Note: the PDK is modified. The flow below ran on ASAP7 with modified .lib files, in which the cells' delays, pin capacitances and power were randomly rescaled. The results are therefore not those of the original ASAP7. The other PDK files (.lef, .gds, wire RC) are unchanged.

===== config.mk =====
export PLATFORM = asap7
export DESIGN_NAME = edge_event_arbiter
export DESIGN_NICKNAME = d
export VERILOG_FILES = /design/src/rtl/edge_event_arbiter_pkg.sv /design/src/rtl/positive_edge_filter.sv /design/src/rtl/edge_event_arbiter.sv
export SDC_FILE = /design/constraint.sdc
export NUM_CORES = 1
export LEC_CHECK = 0
export BUFFER_PORTS_ARGS = -buffer_cell BUFx2_ASAP7_75t_R
export CAP_MARGIN = 20
export CORE_MARGIN = 1
export CORE_UTILIZATION = 60
export CORNER = WC
export DETAILED_ROUTE_END_ITERATION = 7
export GPL_TIMING_DRIVEN = 0
export PLACE_DENSITY = 0.83
export SYNTH_ARGS = -nofsm -noshare
export SYNTH_HDL_FRONTEND = slang
export SYNTH_HIERARCHICAL = 1
export SYNTH_MINIMUM_KEEP_SIZE = 0
export SYNTH_SLANG_ARGS = --single-unit
export WC_NLDM_LIB_FILES = /design/modified/asap7sc7p5t_AO_RVT_SS_nldm_211120.lib /design/modified/asap7sc7p5t_INVBUF_RVT_SS_nldm_220122.lib /design/modified/asap7sc7p5t_OA_RVT_SS_nldm_211120.lib /design/modified/asap7sc7p5t_SIMPLE_RVT_SS_nldm_211120.lib /design/modified/asap7sc7p5t_SEQ_RVT_SS_nldm_220123.lib

===== constraint.sdc =====
# times in ps, capacitances in fF
create_clock -name clk -period 2090 [get_ports clk]
set_clock_uncertainty 15 [all_clocks]
set_input_delay 418 -clock clk [delete_from_list [all_inputs] [get_ports clk]]
set_output_delay 418 -clock clk [all_outputs]
set_load 2 [all_outputs]

===== src/rtl/edge_event_arbiter_pkg.sv =====
// Shared constants and small index helpers for the edge event arbiter slice.
package edge_event_arbiter_pkg;

    localparam int DEFAULT_WIDTH = 9;

    // Adds an offset to a base index and wraps the sum into the range 0..width-1.
    // Requires base < width and off < width.
    function automatic int wrap_add(input int base, input int off, input int width);
        int sum;
        sum = base + off;
        return (sum >= width) ? (sum - width) : sum;
    endfunction

endpackage


===== src/rtl/positive_edge_filter.sv =====
// Per-bit rising-edge detector. It raises rise[i] in the cycle where data_in[i]
// goes from 0 to 1.
module positive_edge_filter #(
    parameter int WIDTH = 9
) (
    input  logic             clk,
    input  logic             rst,
    input  logic [WIDTH-1:0] data_in,
    output logic [WIDTH-1:0] rise
);

    logic [WIDTH-1:0] prev_r;

    // Previous-sample register. It clears on reset, so a level that is
    // already high when reset ends counts as a fresh edge.
    always_ff @(posedge clk) begin
        if (rst) begin
            prev_r <= {WIDTH{1'b0}};
        end else begin
            prev_r <= data_in;
        end
    end

    assign rise = data_in & ~prev_r;

endmodule


===== src/rtl/edge_event_arbiter.sv =====
// Captures rising edges on WIDTH event lines as pending requests and grants them
// one at a time in round-robin order through a valid/ready handshake.
module edge_event_arbiter
    import edge_event_arbiter_pkg::*;
#(
    parameter  int WIDTH = DEFAULT_WIDTH,
    localparam int IDX_W = $clog2(WIDTH)
) (
    input  logic             clk,
    input  logic             rst,
    input  logic [WIDTH-1:0] data_in,
    input  logic             en,
    input  logic             clr_ovf,
    output logic             out_valid,
    output logic [IDX_W-1:0] out_index,
    input  logic             out_ready,
    output logic [WIDTH-1:0] pending,
    output logic [WIDTH-1:0] overflow
);

    logic [WIDTH-1:0] rise_s;
    logic [WIDTH-1:0] pending_r;
    logic [WIDTH-1:0] overflow_r;
    logic             out_valid_r;
    logic [IDX_W-1:0] out_index_r;
    logic [IDX_W-1:0] rr_ptr_r;

    logic             load_s;
    logic [IDX_W-1:0] sel_s;
    logic [IDX_W-1:0] rr_next_s;
    logic [WIDTH-1:0] clear_s;
    logic [WIDTH-1:0] ovf_set_s;
    logic [WIDTH-1:0] pending_next_s;
    logic [WIDTH-1:0] overflow_next_s;

    positive_edge_filter #(
        .WIDTH (WIDTH)
    ) u_edge (
        .clk     (clk),
        .rst     (rst),
        .data_in (data_in),
        .rise    (rise_s)
    );

    // Returns the first set request at or above ptr, wrapping from WIDTH-1 to 0.
    // Callers use the result only when req is nonzero.
    function automatic logic [IDX_W-1:0] rr_search(input logic [WIDTH-1:0] req,
                                                   input logic [IDX_W-1:0] ptr);
        logic [IDX_W-1:0] result;
        logic [IDX_W-1:0] idx_v;
        logic             found;
        result = ptr;
        found  = 1'b0;
        for (int off = 0; off < WIDTH; off++) begin
            idx_v = IDX_W'(wrap_add(int'(ptr), off, WIDTH));
            if (!found && req[idx_v]) begin
                result = idx_v;
                found  = 1'b1;
            end
        end
        return result;
    endfunction

    // Decides the grant load and computes the next pending and overflow vectors.
    always_comb begin
        load_s    = en && (pending_r != {WIDTH{1'b0}}) && (!out_valid_r || out_ready);
        sel_s     = rr_search(pending_r, rr_ptr_r);
        rr_next_s = {IDX_W{1'b0}};
        clear_s   = {WIDTH{1'b0}};
        if (sel_s == IDX_W'(WIDTH - 1)) begin
            rr_next_s = {IDX_W{1'b0}};
        end else begin
            rr_next_s = sel_s + IDX_W'(1'b1);
        end
        if (load_s) begin
            clear_s[sel_s] = 1'b1;
        end else begin
            clear_s = {WIDTH{1'b0}};
        end
        // An edge on the bit being granted counts as a new event, not as a lost one.
        ovf_set_s      = rise_s & pending_r & ~clear_s;
        pending_next_s = (pending_r & ~clear_s) | rise_s;
        if (clr_ovf) begin
            overflow_next_s = ovf_set_s;
        end else begin
            overflow_next_s = overflow_r | ovf_set_s;
        end
    end

    // Holds the pending and overflow vectors, the grant register and the round-robin pointer.
    always_ff @(posedge clk) begin
        if (rst) begin
            pending_r   <= {WIDTH{1'b0}};
            overflow_r  <= {WIDTH{1'b0}};
            out_valid_r <= 1'b0;
            out_index_r <= {IDX_W{1'b0}};
            rr_ptr_r    <= {IDX_W{1'b0}};
        end else begin
            pending_r  <= pending_next_s;
            overflow_r <= overflow_next_s;
            if (load_s) begin
                out_valid_r <= 1'b1;
                out_index_r <= sel_s;
                rr_ptr_r    <= rr_next_s;
            end else if (out_valid_r && out_ready) begin
                out_valid_r <= 1'b0;
            end else begin
                out_valid_r <= out_valid_r;
            end
        end
    end

    assign out_valid = out_valid_r;
    assign out_index = out_index_r;
    assign pending   = pending_r;
    assign overflow  = overflow_r;

endmodule


===== asap7_excerpts/config.mk =====
# Excerpt of asap7/config.mk
# The design's config.mk overrides what is set with ?=.
export DONT_USE_CELLS          = *x1p*_ASAP7* *xp*_ASAP7*
export DONT_USE_CELLS          += SDF* ICG*
export PLACE_DENSITY ?= 0.60
export MIN_ROUTING_LAYER       ?= M2
export MIN_CLK_ROUTING_LAYER   ?= M4
export MAX_ROUTING_LAYER       ?= M7

===== asap7_excerpts/tech.lef =====
# Excerpt of asap7/lef/asap7_tech_1x_201209.lef
LAYER M2
  TYPE ROUTING ;
  DIRECTION HORIZONTAL ;
  WIDTH 0.018 ;
  PITCH 0.045 0.036 ;
END M2
LAYER M3
  TYPE ROUTING ;
  DIRECTION VERTICAL ;
  PITCH 0.036 ;
  WIDTH 0.018 ;
END M3
LAYER M4
  TYPE ROUTING ;
  DIRECTION HORIZONTAL ;
  PITCH 0.048 ;
  WIDTH 0.024 ;
END M4
LAYER M5
  TYPE ROUTING ;
  DIRECTION VERTICAL ;
  PITCH 0.048 ;
  WIDTH 0.024 ;
END M5
LAYER M6
  TYPE ROUTING ;
  DIRECTION HORIZONTAL ;
  PITCH 0.064 ;
  WIDTH 0.032 ;
END M6
LAYER M7
  TYPE ROUTING ;
  DIRECTION VERTICAL ;
  PITCH 0.064 ;
  WIDTH 0.032 ;
  TYPE ROUTING ;
  DIRECTION VERTICAL ;
END M7
# Excerpt of asap7/lef/asap7sc7p5t_28_R_1x_220121a.lef
SITE asap7sc7p5t
  CLASS CORE ;
  SIZE 0.054 BY 0.270 ;
END asap7sc7p5t

===== asap7_excerpts/setRC.tcl =====
# Excerpt of asap7/setRC.tcl
# kohm/um and fF/um, for estimates until the routed wires are extracted.
set_layer_rc -layer M2 -resistance 4.62311E-02 -capacitance 1.84542E-01
set_layer_rc -layer M3 -resistance 3.63251E-02 -capacitance 1.53955E-01
set_layer_rc -layer M4 -resistance 2.03083E-02 -capacitance 1.89434E-01
set_layer_rc -layer M5 -resistance 1.93005E-02 -capacitance 1.71593E-01
set_layer_rc -layer M6 -resistance 1.18619E-02 -capacitance 1.76146E-01
set_layer_rc -layer M7 -resistance 1.25311E-02 -capacitance 1.47030E-01
set_wire_rc -signal -resistance 3.23151E-02 -capacitance 1.73323E-01
set_wire_rc -clock -resistance 5.13971E-02 -capacitance 1.44549E-01

===== asap7_excerpts/modified/cells.lib =====
/* Modified .lib (not the original ASAP7 values) */
/* An excerpt, not the whole library; the values are the modified ones that the flow read. Cells:
   for some kinds of gate, the type with the most total area after synthesis of run 1. Some cells of
   the worst setup path after layout of run 1 are included. Some of that path's arcs have their
   delay table, with only the index points near the path's slews and loads. Further tables are
   examples, with their first few index points only. Units and nominal conditions, the same in each
   file, are given once. Other cells, attributes and tables are omitted. */
/* /design/modified/asap7sc7p5t_AO_RVT_SS_nldm_211120.lib (modified) */
library (asap7sc7p5t_AO_RVT_SS_nldm_211120) {
  delay_model : table_lookup;
  capacitive_load_unit (1,ff);
  leakage_power_unit : "1pW";
  time_unit : "1ps";
  voltage_unit : "1V";
  nom_voltage : 0.63;
  lu_table_template (delay_template_7x7_x1) {
    variable_1 : input_net_transition;
    variable_2 : total_output_net_capacitance;
  }
  cell (AO21x1_ASAP7_75t_R) {
    area : 0.08748;
    leakage_power () {
      value : 1627.48;
    }
    pin (Y) {
      direction : output;
      function : "(A1 * A2) + (B)";
      max_capacitance : 46.08;
    }
    pin (A1) {
      direction : input;
      capacitance : 0.38588;
    }
    pin (A2) {
      direction : input;
      capacitance : 0.396189;
    }
    pin (B) {
      direction : input;
      capacitance : 0.396856;
    }
  }
  cell (AOI21x1_ASAP7_75t_R) {
    area : 0.11664;
    pin (Y) {
      direction : output;
      function : "(!A1 * !B) + (!A2 * !B)";
      max_capacitance : 23.04;
      timing () {
        related_pin : "A2";
        timing_sense : negative_unate;
        timing_type : combinational;
        cell_rise (delay_template_7x7_x1) {
          index_1 ("5, 10, 20");
          index_2 ("0.72, 1.44");
          values ( \
            "25.6697, 33.6407", \
            "28.1198, 36.1177", \
            "32.5622, 40.5579" \
          );
        }
      }
    }
    pin (A1) {
      direction : input;
      capacitance : 0.772088;
    }
    pin (A2) {
      direction : input;
      capacitance : 0.664014;
    }
    pin (B) {
      direction : input;
      capacitance : 0.799762;
    }
  }
}
/* /design/modified/asap7sc7p5t_INVBUF_RVT_SS_nldm_220122.lib (modified) */
library (asap7sc7p5t_INVBUF_RVT_SS_nldm_211120) {
  lu_table_template (delay_template_7x7_x1) {
    variable_1 : input_net_transition;
    variable_2 : total_output_net_capacitance;
  }
  cell (BUFx2_ASAP7_75t_R) {
    area : 0.0729;
    leakage_power () {
      value : 2131.07;
    }
    pin (Y) {
      direction : output;
      function : "A";
      max_capacitance : 92.16;
    }
    pin (A) {
      direction : input;
      capacitance : 0.491305;
    }
  }
  cell (BUFx3_ASAP7_75t_R) {
    area : 0.08748;
    pin (Y) {
      direction : output;
      function : "A";
      max_capacitance : 92.16;
      timing () {
        related_pin : "A";
        timing_sense : positive_unate;
        timing_type : combinational;
        cell_rise (delay_template_7x7_x1) {
          index_1 ("40, 80");
          index_2 ("2.88, 5.76, 11.52");
          values ( \
            "46.2795, 54.4771, 70.0238", \
            "58.4043, 66.8185, 82.484" \
          );
        }
      }
    }
    pin (A) {
      direction : input;
      capacitance : 0.570076;
    }
  }
  cell (INVx1_ASAP7_75t_R) {
    area : 0.04374;
    leakage_power () {
      value : 940.52;
    }
    pin (Y) {
      direction : output;
      function : "!A";
      max_capacitance : 46.08;
      timing () {
        related_pin : "A";
        timing_sense : negative_unate;
        timing_type : combinational;
        cell_rise (delay_template_7x7_x1) {
          index_1 ("40, 80, 160");
          index_2 ("1.44, 2.88");
          values ( \
            "27.631, 38.013", \
            "37.0815, 51.4217", \
            "49.2968, 69.334" \
          );
        }
      }
    }
    pin (A) {
      direction : input;
      capacitance : 0.422499;
    }
  }
}
/* /design/modified/asap7sc7p5t_OA_RVT_SS_nldm_211120.lib (modified) */
library (asap7sc7p5t_OA_RVT_SS_nldm_211120) {
  lu_table_template (delay_template_7x7_x1) {
    variable_1 : input_net_transition;
    variable_2 : total_output_net_capacitance;
  }
  power_lut_template (power_template_7x7_x1) {
    variable_1 : input_transition_time;
    variable_2 : total_output_net_capacitance;
  }
  cell (OA21x2_ASAP7_75t_R) {
    area : 0.10206;
    leakage_power () {
      value : 2345.94;
    }
    pin (Y) {
      direction : output;
      function : "(A1 * B) + (A2 * B)";
      max_capacitance : 92.16;
      timing () {
        related_pin : "A1";
        timing_sense : positive_unate;
        timing_type : combinational;
        cell_rise (delay_template_7x7_x1) {
          index_1 ("5, 10");
          index_2 ("1.44, 2.88, 5.76");
          values ( \
            "51.9394, 61.9191, 79.3378", \
            "54.5728, 64.5664, 81.9907" \
          );
        }
      }
      internal_power () {
        related_pin : "B";
        when : "(!A1 * A2)";
        rise_power (power_template_7x7_x1) {
          index_1 ("5, 10");
          index_2 ("1.44, 2.88");
          values ( \
            "0.228506, 0.238544", \
            "0.225308, 0.234993" \
          );
        }
      }
    }
    pin (A1) {
      direction : input;
      capacitance : 0.523265;
    }
    pin (A2) {
      direction : input;
      capacitance : 0.553782;
    }
    pin (B) {
      direction : input;
      capacitance : 0.54224;
    }
  }
}
/* /design/modified/asap7sc7p5t_SIMPLE_RVT_SS_nldm_211120.lib (modified) */
library (asap7sc7p5t_SIMPLE_RVT_SS_nldm_211120) {
  lu_table_template (delay_template_7x7_x1) {
    variable_1 : input_net_transition;
    variable_2 : total_output_net_capacitance;
  }
  power_lut_template (power_template_7x7_x1) {
    variable_1 : input_transition_time;
    variable_2 : total_output_net_capacitance;
  }
  cell (AND2x2_ASAP7_75t_R) {
    area : 0.08748;
    leakage_power () {
      value : 2484.31;
    }
    pin (Y) {
      direction : output;
      function : "(A * B)";
      max_capacitance : 92.16;
      timing () {
        related_pin : "B";
        timing_sense : positive_unate;
        timing_type : combinational;
        cell_fall (delay_template_7x7_x1) {
          index_1 ("10, 20, 40");
          index_2 ("1.44, 2.88, 5.76");
          values ( \
            "34.6534, 40.0621, 49.2162", \
            "38.7649, 44.1708, 53.3459", \
            "47.0463, 52.3532, 61.4241" \
          );
        }
      }
      internal_power () {
        related_pin : "B";
        rise_power (power_template_7x7_x1) {
          index_1 ("5, 10");
          index_2 ("1.44, 2.88, 5.76");
          values ( \
            "0.227711, 0.237633, 0.246444", \
            "0.224926, 0.23419, 0.243243" \
          );
        }
      }
    }
    pin (A) {
      direction : input;
      capacitance : 0.384847;
    }
    pin (B) {
      direction : input;
      capacitance : 0.421734;
    }
  }
  cell (MAJx2_ASAP7_75t_R) {
    area : 0.13122;
    leakage_power () {
      value : 4950.8;
    }
    pin (Y) {
      direction : output;
      function : "(A * B) + (A * C) + (B * C)";
      max_capacitance : 92.16;
      timing () {
        related_pin : "A";
        timing_sense : positive_unate;
        timing_type : combinational;
        cell_rise (delay_template_7x7_x1) {
          index_1 ("5, 10, 20");
          index_2 ("1.44, 2.88, 5.76");
          values ( \
            "38.052, 45.1194, 57.3581", \
            "39.8825, 46.9302, 59.1838", \
            "43.719, 50.7512, 62.9815" \
          );
        }
      }
    }
    pin (A) {
      direction : input;
      capacitance : 0.433586;
    }
    pin (B) {
      direction : input;
      capacitance : 0.816059;
    }
    pin (C) {
      direction : input;
      capacitance : 0.688444;
    }
  }
  cell (NAND2x1_ASAP7_75t_R) {
    area : 0.08748;
    leakage_power () {
      value : 1091.29;
    }
    pin (Y) {
      direction : output;
      function : "(!A) + (!B)";
      max_capacitance : 46.08;
      timing () {
        related_pin : "A";
        timing_sense : negative_unate;
        timing_type : combinational;
        cell_fall (delay_template_7x7_x1) {
          index_1 ("20, 40, 80");
          index_2 ("0.72, 1.44, 2.88");
          values ( \
            "16.5915, 20.4601, 27.6923", \
            "20.7087, 25.3453, 33.5715", \
            "26.358, 32.4829, 42.5796" \
          );
        }
      }
    }
    pin (A) {
      direction : input;
      capacitance : 0.73067;
    }
    pin (B) {
      direction : input;
      capacitance : 0.730311;
    }
  }
  cell (NOR2x1_ASAP7_75t_R) {
    area : 0.08748;
    leakage_power () {
      value : 1257.85;
    }
    pin (Y) {
      direction : output;
      function : "(!A * !B)";
      max_capacitance : 46.08;
      timing () {
        related_pin : "A";
        timing_sense : negative_unate;
        timing_type : combinational;
        cell_rise (delay_template_7x7_x1) {
          index_1 ("5, 10, 20");
          index_2 ("0.72, 1.44");
          values ( \
            "19.8015, 26.4046", \
            "22.1191, 28.7712", \
            "26.1311, 32.833" \
          );
        }
      }
    }
    pin (A) {
      direction : input;
      capacitance : 0.667546;
    }
    pin (B) {
      direction : input;
      capacitance : 0.678514;
    }
  }
  cell (OR3x1_ASAP7_75t_R) {
    area : 0.08748;
    leakage_power () {
      value : 1646.38;
    }
    pin (Y) {
      direction : output;
      function : "(A) + (B) + (C)";
      max_capacitance : 46.08;
    }
    pin (A) {
      direction : input;
      capacitance : 0.560163;
    }
    pin (B) {
      direction : input;
      capacitance : 0.521121;
    }
    pin (C) {
      direction : input;
      capacitance : 0.521652;
    }
  }
  cell (OR4x1_ASAP7_75t_R) {
    area : 0.10206;
    pin (Y) {
      direction : output;
      function : "(A) + (B) + (C) + (D)";
      max_capacitance : 46.08;
      timing () {
        related_pin : "C";
        timing_sense : positive_unate;
        timing_type : combinational;
        cell_fall (delay_template_7x7_x1) {
          index_1 ("160, 320");
          index_2 ("1.44, 2.88, 5.76");
          values ( \
            "140.545, 158.421, 187.454", \
            "165.772, 184.627, 214.592" \
          );
        }
      }
    }
    pin (A) {
      direction : input;
      capacitance : 0.565068;
    }
    pin (B) {
      direction : input;
      capacitance : 0.520078;
    }
    pin (C) {
      direction : input;
      capacitance : 0.51597;
    }
    pin (D) {
      direction : input;
      capacitance : 0.535445;
    }
  }
  cell (XNOR2x2_ASAP7_75t_R) {
    area : 0.16038;
    leakage_power () {
      value : 3640.76;
    }
    pin (Y) {
      direction : output;
      function : "(A * B) + (!A * !B)";
      max_capacitance : 92.16;
      timing () {
        related_pin : "A";
        timing_sense : positive_unate;
        timing_type : combinational;
        when : "B";
        cell_rise (delay_template_7x7_x1) {
          index_1 ("5, 10");
          index_2 ("1.44, 2.88, 5.76");
          values ( \
            "30.2923, 35.8828, 45.5422", \
            "31.5495, 37.1419, 46.8022" \
          );
        }
      }
    }
    pin (A) {
      direction : input;
      capacitance : 0.667621;
    }
    pin (B) {
      direction : input;
      capacitance : 0.635505;
    }
  }
}
/* /design/modified/asap7sc7p5t_SEQ_RVT_SS_nldm_220123.lib (modified) */
library (asap7sc7p5t_SEQ_RVT_SS_nldm_220123) {
  lu_table_template (delay_template_7x7) {
    variable_1 : input_net_transition;
    variable_2 : total_output_net_capacitance;
  }
  power_lut_template (passive_power_template_7x1) {
    variable_1 : input_transition_time;
  }
  cell (DFFHQNx1_ASAP7_75t_R) {
    area : 0.2916;
    leakage_power () {
      value : 4690.88;
    }
    pin (QN) {
      direction : output;
      function : "IQN";
      max_capacitance : 46.08;
      timing () {
        related_pin : "CLK";
        timing_sense : non_unate;
        timing_type : rising_edge;
        cell_fall (delay_template_7x7) {
          index_1 ("40, 80");
          index_2 ("2.88, 5.76");
          values ( \
            "152.861, 181.254", \
            "168.692, 197.082" \
          );
        }
      }
    }
    pin (CLK) {
      direction : input;
      capacitance : 0.321579;
      internal_power () {
        when : "(!D * !QN)";
        fall_power (passive_power_template_7x1) {
          index_1 ("5, 10, 20");
          values ( \
            "0.676953, 0.673798, 0.667653" \
          );
        }
      }
    }
    pin (D) {
      direction : input;
      capacitance : 0.377803;
    }
    ff (IQN,IQNN) {
      clocked_on : "CLK";
      next_state : "!D";
    }
  }
}

(results with the modified .lib)
# Use of the excerpt's cells after synthesis of run 1

Cells by type:

| cell type                     | number | area of all instances (um2) |
|---|---|---|
| DFFHQNx1                      | 36     | 10.498 |
| OA21x2                        | 42     | 4.287 |
| AND2x2                        | 47     | 4.112 |
| NAND2x1                       | 46     | 4.024 |
| AO21x1                        | 32     | 2.799 |
| BUFx2                         | 37     | 2.697 |
| AOI21x1                       | 19     | 2.216 |
| NOR2x1                        | 24     | 2.100 |
| OR3x1                         | 22     | 1.925 |
| INVx1                         | 40     | 1.750 |
| BUFx3                         | 11     | 0.962 |
| OR4x1                         | 9      | 0.919 |
| XNOR2x2                       | 5      | 0.802 |
| MAJx2                         | 2      | 0.262 |
| types not in the excerpt (34) | 197    | 25.457 |
| all cells                     | 569    | 64.808 |

# Slew, load and delay along the final worst setup path of run 1

With extracted wires. A load is pins plus wire; the timer also models wire resistance, so a delay can differ from the table's value at that load.

Path type: register -> register
Clock arrival at the launching flip-flop: 96.3 ps

Arc by arc:

| cell type | arc       | transitions  | wire delay to the input (ps) | input transition (ps) | fanout | load capacitance (fF) | cell delay (ps) | output arrival (ps) |
|---|---|---|---|---|---|---|---|---|
| DFFHQNx1  | CLK to QN | rise to fall | 0.0                          | 58.8                  | 4      | 3.60                  | 167.1           | 263.5 |
| INVx1     | A to Y    | fall to rise | 0.7                          | 94.1                  | 3      | 1.80                  | 43.0            | 307.1 |
| BUFx3     | A to Y    | rise to rise | 0.1                          | 52.9                  | 10     | 8.07                  | 63.7            | 370.9 |
| BUFx3     | A to Y    | rise to rise | 2.5                          | 58.1                  | 10     | 7.14                  | 63.2            | 436.6 |
| NAND2x1   | A to Y    | rise to fall | 1.5                          | 51.9                  | 3      | 2.02                  | 30.9            | 469.0 |
| AO21x1    | A2 to Y   | fall to fall | 0.1                          | 32.8                  | 1      | 0.76                  | 63.4            | 532.5 |
| AOI221x1  | B2 to Y   | fall to rise | 0.1                          | 27.8                  | 2      | 1.83                  | 62.2            | 594.8 |
| AOI211x1  | A2 to Y   | rise to fall | 0.2                          | 94.2                  | 7      | 4.57                  | 147.3           | 742.3 |
| OR4x1     | C to Y    | fall to fall | 0.8                          | 195.2                 | 4      | 3.01                  | 165.2           | 908.3 |
| OR5x1     | A to Y    | fall to fall | 0.6                          | 83.4                  | 2      | 2.07                  | 145.8           | 1054.7 |
| AOI211x1  | C to Y    | fall to rise | 0.1                          | 70.3                  | 2      | 1.61                  | 74.6            | 1129.5 |
| AOI221x1  | C to Y    | rise to fall | 0.2                          | 102.6                 | 1      | 0.62                  | 66.7            | 1196.4 |
| BUFx2     | A to Y    | fall to fall | 0.1                          | 96.1                  | 5      | 4.46                  | 78.0            | 1274.5 |
| BUFx3     | A to Y    | fall to fall | 0.4                          | 41.0                  | 4      | 4.10                  | 52.6            | 1327.5 |
| AND2x2    | B to Y    | fall to fall | 1.1                          | 27.9                  | 2      | 1.32                  | 41.6            | 1370.2 |
| AOI21x1   | A2 to Y   | fall to rise | 0.1                          | 18.3                  | 2      | 1.18                  | 36.9            | 1407.2 |
| AO32x1    | A3 to Y   | rise to rise | 0.1                          | 60.6                  | 1      | 0.53                  | 72.8            | 1480.1 |
| BUFx2     | A to Y    | rise to rise | 0.0                          | 33.0                  | 1      | 0.48                  | 37.9            | 1518.0 |

Data arrival time: 1518.1 ps
Required time: 2146.7 ps
Path slack: 628.7 ps

(results with the modified .lib)
==> results.md, run 1 <==
Placed design:
- The final weighted congestion in routability-driven placement is roughly 0.66.
- After legalization and detailed placement, the total HPWL measured roughly 1300 µm.
- The number of I/O port buffers is 36.
- OpenSTA, run right after detailed placement, puts the worst setup slack at ~640 ps.

Drt:
- For this run, design rule violations remaining after detail routing come to 0.
- The detailed router placed 5830 vias in this run.
- The mean number of vias per cell is 8.437.
- After detailed routing, the M3 layer carries 831 µm of wire.
- After detailed routing, the M4 layer carries 262 µm of wire.
- Once detail routing completed, the nets flagged for antenna violations numbered 0.
- For this block, the initial DRC count from the detailed router was around 170.
- Wires add up to between 1500 and 2000 µm.
- The per-cell routed wire length is 2.463 µm.
- The detailed-routing iteration count for the pre-antenna-repair pass is 4.
- After detailed routing, the wire length on M2 is 565 µm.

Flow run:
- The max-capacitance violation count is 0.

CTS:
- The clock latency on the worst-skew pair is 97 ps.
- After clock tree synthesis, the clock-pin slew on the worst setup and hold paths is 59 ps.
- The clock root buffer is BUFx2.
- Hold repair after CTS inserted 0 buffers.
- In this run the number of H-tree levels came out at 2.
- After clock tree synthesis, the setup repair step added 0 buffers.
- After clock tree synthesis, the repair step resized 0 gates.
- The longest clock path from root to sink contains 2 buffers.
- TritonCTS built the clock tree.
- The CTS sink count is 36.
- Clock tree synthesis inserted a total of 5 buffers.

Final layout:
- The core utilization of the finished layout is 0.6663.
- The final layout contains 628 nets.
- The ratio of cells with drive above 1 in the final layout is 0.4309.
- 0 antenna diodes ended up in the layout.
- The relative area change from synthesis to final layout is 8.797%.

Floorplan:
- The effective utilization at floorplan is 0.6124.
- The die span in x is 12.39 µm.
- The number of standard-cell rows in the floorplan is 38.
- Measured along the y axis, the die boundary spans 12.39 µm.
- The die covers 153.6 µm².
- 37 I/O pins were placed.
- The core region is about 110 µm².

Timing:
- Setup repair after global routing left no endpoint under its margin.
- After layout, the minimum clock period comes to 1461 ps.
- The worst pin sits at a relative slew slack of 0.3619.
- The ratio of final minimum period to clock period is 0.6992.
- Adding up every negative setup slack in the final design gives 0 ps.
- The achievable frequency is 0.6843 GHz.
- The number of hold-slack violations in the final timing report is 0.
- Once routing completed, OpenROAD measured the worst setup slack at 628.7 ps.
- Setup violations remaining at the end of the flow were counted as 0.
- The final count of pins violating max slew is 0.
- The slew at the pin with the worst max-slew slack is 204.2 ps.

Logic synthesis:
- In the synthesized netlist the dominant register cell turns out to be DFFHQNx1.
- The proportion of register bits with asynchronous set or reset after synthesis is 0.
- The total number of yosys warnings is 33.
- The post-synthesis cell area is 64.81 µm².
- Averaged over all synthesized cells, the footprint is ~0.11 µm².
- The post-synthesis cell count is 569.
- The number of register bits inferred by synthesis is 36.
- The share of synthesized area occupied by flip-flops and latches is 0.1620.
- After synthesis, the netlist uses 48 different library cells.
- The net count of the mapped netlist is 583.

Power and ir drop:
- The power share of the clock group is 0.036.
- The sequential power share is 0.111.
- Summing internal, switching and leakage power gives 290.6 µW.
- For this design the total switching power over the nets is 108.4 µW.
- Of the total power, combinational logic draws 0.854.
- The total leakage power is 0.9717 µW.
- The total power per unit cell area is 4122 nW/µm².
- Of the total power, the share spent switching nets is 0.3729.
- Cell internal power was estimated by the tool at 181.3 µW.
- IR analysis of the VDD net gives a maximum drop of about 0.0031 V.

GRT:
- The number of global-route vias before repair is 5168.
- Entering global routing, the biggest net connects 13 pins.
- The sum of overflow across all layers after global routing is 0.
- The first global-routing pass estimated about 2600 µm of wire.
- The overall global routing resource usage is 0.1331.

Setup path:
- In this run the worst path has a maximum fanout of 10.
- On the critical path the largest part of the delay comes from compound AO/OA/AOI/OAI gates.
- Walking the worst path, the cells encountered are INVx1 > BUFx3 > BUFx3 > NAND2x1 > AO21x1 > AOI221x1 > AOI211x1 > OR4x1 > OR5x1 > AOI211x1 > AOI221x1 > BUFx2 > BUFx3 > AND2x2 > AOI21x1 > AO32x1 > BUFx2.
- The highest-delay cell along the critical path is DFFHQNx1.
- At the worst endpoint, the required time is 2147 ps.
- The arrival time at the worst endpoint is 1518 ps.
- The critical path is of the flop to flop type.
- The most common cell type on the critical path is BUFx3.
- STA classifies the critical path startpoint as a flop.
- The type of destination of the critical path is a flop.
- The critical path contains buffers and inverters numbering 6 combined.
- The highest cell delay on the worst timing path is ~170 ps.

Outcome:
- The flow ran to the end, and the final reports show no timing, DRC or antenna violations.

Hold path:
- The path class of the lowest-slack min-delay path is flop to flop.
placed cells by master (no fill, tap or decap), types with 13 or more instances in the layout:
cell      Yosys  routed
AND2x2       47      47
AND3x1       32      32
AND4x1       13      13
AO21x1       32      32
AO32x1       16      16
AOI21x1      19      19
BUFx2        37      79
DFFHQNx1     36      36
INVx1        40      40
NAND2x1      46      46
NOR2x1       24      24
OA211x2      19      19
OA21x2       42      42
OR3x1        22      22
worst reg2reg max path: cells and delay by family, from the launching register on:
| kind | cells | stage delay [ps] |
|---|---|---|
| flip-flops | 1 | 167 |
| AND/OR/NAND/NOR | 4 | 388 |
| AO/OA/AOI/OAI | 7 | 525 |
| buffers and inverters | 6 | 342 |
registers in the layout, summed over array words and instances (netlist names):
signal         count
overflow           9
out_valid          1
out_index          4
rr_ptr_r           4
u_edge/prev_r      9
pending            9
worst paths after layout:
path,from,end,slack (ps),cells past startpoint
worst max register to register,rr_ptr_r[0]$_SDFFE_PP0P_,overflow[4]$_SDFF_PP0_,629,17
worst max-delay path,rr_ptr_r[0]$_SDFFE_PP0P_,overflow[4]$_SDFF_PP0_,629,17
worst min-delay path,u_edge/prev_r[2]$_SDFF_PP0_,pending[2]$_SDFF_PP0_,142,3
worst min register to register,u_edge/prev_r[2]$_SDFF_PP0_,pending[2]$_SDFF_PP0_,142,3
routing by layer:
layer | share of wire | track usage | vias to the layer above
M1 | - | - | 2153
M2 | 0.33 | 0.3186 | 3046
M3 | 0.49 | 0.2656 | 564
M4 | 0.15 | 0.03947 | 61
M5 | 0.025 | 0.02422 | 6
M6 | 0.00059 | 0 | 0
M7 | 0 | 0 | -
logic make-up (layout without fill, tap and decap cells):
| kind of cell | count (synthesis) | in the layout | synth area share |
|---|---|---|---|
| XOR/XNOR | 7 | 7 | 0.01755 |
| adder cells (fa/ha/maj) | 2 | 2 | 0.004049 |
| buffers and inverters | 101 | 147 | 0.1089 |
| AO/OA/AOI/OAI | 196 | 196 | 0.3759 |
| flip-flops | 36 | 36 | 0.1620 |
| AND/OR/NAND/NOR | 227 | 227 | 0.3316 |
power by group through the flow:
stage	registers, µW	clock network, µW	logic [µW]
detailed placement	33.2	0	240
global route	32.4	11.0	255
CTS	32.2	10.4	241
floorplan	32.9	0	213
global placement	33.2	0	238
finish	32.2	10.4	248
cells in the mapped netlist (2+ instances only):
library cell / number / area share
OAI21x1: 12 / 0.022
OA22x2: 2 / 0.0045
AND3x1: 32 / 0.043
XNOR2x2: 5 / 0.012
OA222x2: 4 / 0.011
OAI22x1: 3 / 0.0067
OR4x1: 9 / 0.014
AND2x4: 9 / 0.020
INVx1: 40 / 0.027
AO22x1: 3 / 0.0061
NOR3x1: 3 / 0.0074
OR5x1: 3 / 0.0054
AND5x1: 5 / 0.0090
OA211x2: 19 / 0.034
AND4x1: 13 / 0.020
AOI221x1: 5 / 0.016
AO211x2: 5 / 0.018
NOR2x1: 24 / 0.032
BUFx6f: 4 / 0.0090
AOI22x1: 6 / 0.013
DFFHQNx1: 36 / 0.16
MAJx2: 2 / 0.0040
NAND2x1: 46 / 0.062
AND2x2: 47 / 0.063
BUFx4f: 5 / 0.0090
OA21x2: 42 / 0.066
AOI211x1: 7 / 0.019
BUFx3: 11 / 0.015
BUFx2: 37 / 0.042
AO21x1: 32 / 0.043
AOI21x1: 19 / 0.034
INVx2: 2 / 0.0018
AO221x1: 12 / 0.027
OR3x1: 22 / 0.030
AO32x1: 16 / 0.029
OR2x2: 11 / 0.015
OA31x2: 5 / 0.017
layout make-up:
class                      count  area, µm²
timing repair buffer          38      2.785
clock buffer                   7     0.5978
buffer                        58      5.088
multi-input combinational    432      47.25
inverter                      43      1.968
sequential                    36      10.50
clock inverter                 1     0.1021
fill                         616      35.31
tap                           76      2.216
through the flow:
step                      instances  cell area, µm²  hold slack, ps
after floorplan                 569           64.81           137.3
after global placement          681           69.65           139.7
after detailed placement        681           69.65           143.3
after CTS                       689           70.35           140.9
after global routing            691           70.51           147.8
final                           691           70.51           141.6
Power figures use the tool's default switching activity.
==> run 2: changes to the inputs <==
- ABC_AREA: not set -> 1
- CORE_UTILIZATION: 60 -> 56
- PLACE_DENSITY: 0.83 -> 0.82
- clock period: 2090 -> 1310 ps (I/O delays scaled with it)
(results with the modified .lib)
==> results.md, run 2 <==
Floorplan:
- The area enclosed by the die boundary is roughly 170 µm².
- The die is 13.14 µm wide.
- The effective utilization at floorplan is 0.5816.
- The number of standard-cell rows in the floorplan is 40.
- The area of the core region is 119.6 µm².
- The top-level I/O count is 37.
- Measured along the y axis, the die boundary spans 13.14 µm.

Drt:
- The detailed-routing iteration count for the pre-antenna-repair pass is 4.
- The first routing iteration left 69 violations.
- Once detail routing completed, the nets flagged for antenna violations numbered 0.
- The wire length reported by the detailed router is 1327 µm.
- The per-cell routed wire length is 1.732 µm.
- After detailed routing, the number of remaining DRC violations is 0.
- The mean number of vias per cell is roughly 6.3.
- The total number of vias is 4856.

Logic synthesis:
- Of the synthesized area, sequential elements account for 0.1510.
- In this run, distinct cell masters in the synthesized netlist total 28.
- NAND2x1 takes more of the synthesized area than any other cell.
- A synthesized cell averages 0.1083 µm².
- Synthesis produced a netlist with a net count of 656.
- The total number of yosys warnings is 33.
- Synthesis handed over a netlist of ~640 instances.
- The area share of the largest cell type after synthesis is 0.2491.
- The post-synthesis cell area is 69.53 µm².
- The most used flip-flop cell after synthesis is DFFHQNx1.
- The commonest cells after synthesis are NAND2x1 (198), INVx1 (117), NAND3x1 (83), DFFHQNx1 (36), AOI21x1 (33).
- Ranked by total cell area, the synthesized netlist is headed by NAND2x1 (25%), NAND3x1 (19%), DFFHQNx1 (15%), INVx1 (7.4%), AOI21x1 (5.5%).
- The proportion of register bits with asynchronous set or reset after synthesis is 0.
- NAND2x1 is the most common cell in the netlist.
- Synthesis inferred 36 register bits.

Setup path:
- The setup path with the least slack is of type flop to flop.
- For the worst setup path, the data required time is 1353 ps.
- The maximum fanout along the worst path is 9.
- STA classifies the critical path startpoint as a flop.
- The worst setup path is captured at a flop.
- The arrival time at the worst endpoint is 1244 ps.
- The slack of the worst reg-to-reg path is 109 ps.

CTS:
- The H-tree was split into 2 levels.
- Buffers added to address setup during post-CTS repair amount to 0.
- After clock tree synthesis, the clock-pin slew on the worst setup and hold paths is 36 ps.
- The number of hold buffers added after CTS was 0.
- Clock tree synthesis selected as its root buffer the cell BUFx4.
- The largest buffer count on any clock path is 2.
- Clock tree synthesis inserted a total of 5 buffers.
- The tree built by TritonCTS fans out to 36 sinks.
- The clock reaches the later pin of the worst-skew pair after 97 ps.
- TritonCTS built the clock tree.
- The post-cts resize count is 0.

GRT:
- The sum of overflow across all layers after global routing is 0.
- The maximum number of pins on one net before global-route repair is 12.
- The first-pass GRT wire length is 2159 µm.
- The number of global-route vias before repair was 4722.
- For this run, the total global-route usage over all layers was measured as 0.09358.

Timing:
- The total negative slack for setup checks is 0 ps.
- In this run the tightest slew margin relative to its limit is 0.3666.
- Setup repair after global routing left no endpoint under its margin.
- The smallest clock period supported by the final layout is computed as 1201 ps.
- The ratio of final minimum period to clock period is 0.9169.
- The number of hold-slack violations in the final timing report is 0.
- The slew at the pin with the worst max-slew slack is 202.7 ps.
- The final count of pins violating max slew was 0.
- The final setup violation count is 0.
- Based on the critical path, the design can be clocked at up to 0.8325 GHz.

Final layout:
- Leaving out fill and tap cells, the most frequent cells in the layout are NAND2x1 (198), INVx1 (119), NAND3x1 (83).
- The most common library cell in the layout ignoring fill and taps is NAND2x1.
- The relative area change from synthesis to final layout is 8.136%.
- The final layout net count is 699.
- In the final layout, the share of cells above drive strength 1 is 0.2172.
- 0 antenna diodes ended up in the layout.

Placed design:
- At the end of routability-driven placement, the weighted congestion stood at 0.6112.
- The post-DP HPWL is between 1000 and 1500 µm.
- The number of I/O port buffers is 36.

Outcome:
- The run finished with clean final reports.

Flow run:
- The max-capacitance violation count is 0.

Hold path:
- The path class of the tightest hold or removal check is flop to flop.
run 2: cell count changes after synthesis, sizes merged, moves of 12 or more:
cell   before  now
BUF        58   19
NAND2      46  215
AO32       16    0
AND2       56   10
OA21       42    6
OA211      19    1
AOI21      19   33
AO221      12    0
AND3       32    7
NAND3       1   88
AND4       13    0
INV        43  138
OR3        22    5
run 2: critical path, stage by stage (launching register included):
cell	delay, ps
DFFHQNx1	174
NAND3x1	140
NAND3x1	50
INVx1	43
NAND2x1	23
NAND2x1	21
NAND2x1	29
NAND3x2	42
NAND2x2	48
NAND2x2	50
NOR3x2	58
NAND3x2	54
NOR2x2	50
NAND2x2	58
OAI21x1	49
INVx2	22
NAND2x2	21
NAND2x2	48
NOR2x2	52
NAND2x1	46
NAND3x1	24
AOI21x1	36
run 2: final timing paths:
check | start | endpoint | depth (start not counted)
setup / recovery | rr_ptr_r[1]$_SDFFE_PP0P_ | overflow[6]$_SDFF_PP0_ | 21
hold / removal | overflow[3]$_SDFF_PP0_ | overflow[3]$_SDFF_PP0_ | 3
setup reg to reg | rr_ptr_r[1]$_SDFFE_PP0P_ | overflow[6]$_SDFF_PP0_ | 21
hold reg to reg | overflow[3]$_SDFF_PP0_ | overflow[3]$_SDFF_PP0_ | 3
run 2: final cells by class:
type,instances,area (µm²)
Timing Repair Buffer,36,2.624
Multi-Input combinational cell,449,50.58
Buffer,19,2.056
Inverter,138,6.401
Sequential cell,36,10.50
Clock buffer,5,0.5103
Clock inverter,3,0.1895
Fill cell,615,44.37
Tap cell,80,2.333
run 2: through the flow:
step                instances  hold WS (ps)  cell area, µm²  utilization  setup WS (ps)
finish                    766         130.3           75.19       0.6289          108.8
global route              766         135.8           75.19       0.6289          43.89
floorplan                 642         132.1           69.53            -          220.8
global placement          758         127.1           74.49       0.6230          129.0
CTS                       766         131.1           75.19       0.6289          105.9
detailed placement        758         128.6           74.49       0.6230          109.8
run 2: logic make-up (layout without fill, tap and decap cells):
family / count (synthesis) / after routing / share of synthesized area
AO/OA/AOI/OAI: 79 / 79 / 0.1183
XOR/XNOR: 7 / 7 / 0.01615
buffers and inverters: 157 / 201 / 0.1216
flip-flops: 36 / 36 / 0.1510
AND/OR/NAND/NOR: 363 / 363 / 0.5930
run 2: metal layers:
metal,vias up,share of wire,track usage,wire [µm]
M1,2038,-,-,-
M2,2550,0.37,0.2057,494
M3,233,0.52,0.2062,688
M4,35,0.083,0.01627,110
M5,0,0.025,0.02050,33
M6,0,0,0,0
M7,-,0,0,0
Power of run 2 is left out: the tool's default activity adds up to more than one toggle a clock period on the data nets, which glitch-free logic cannot reach.
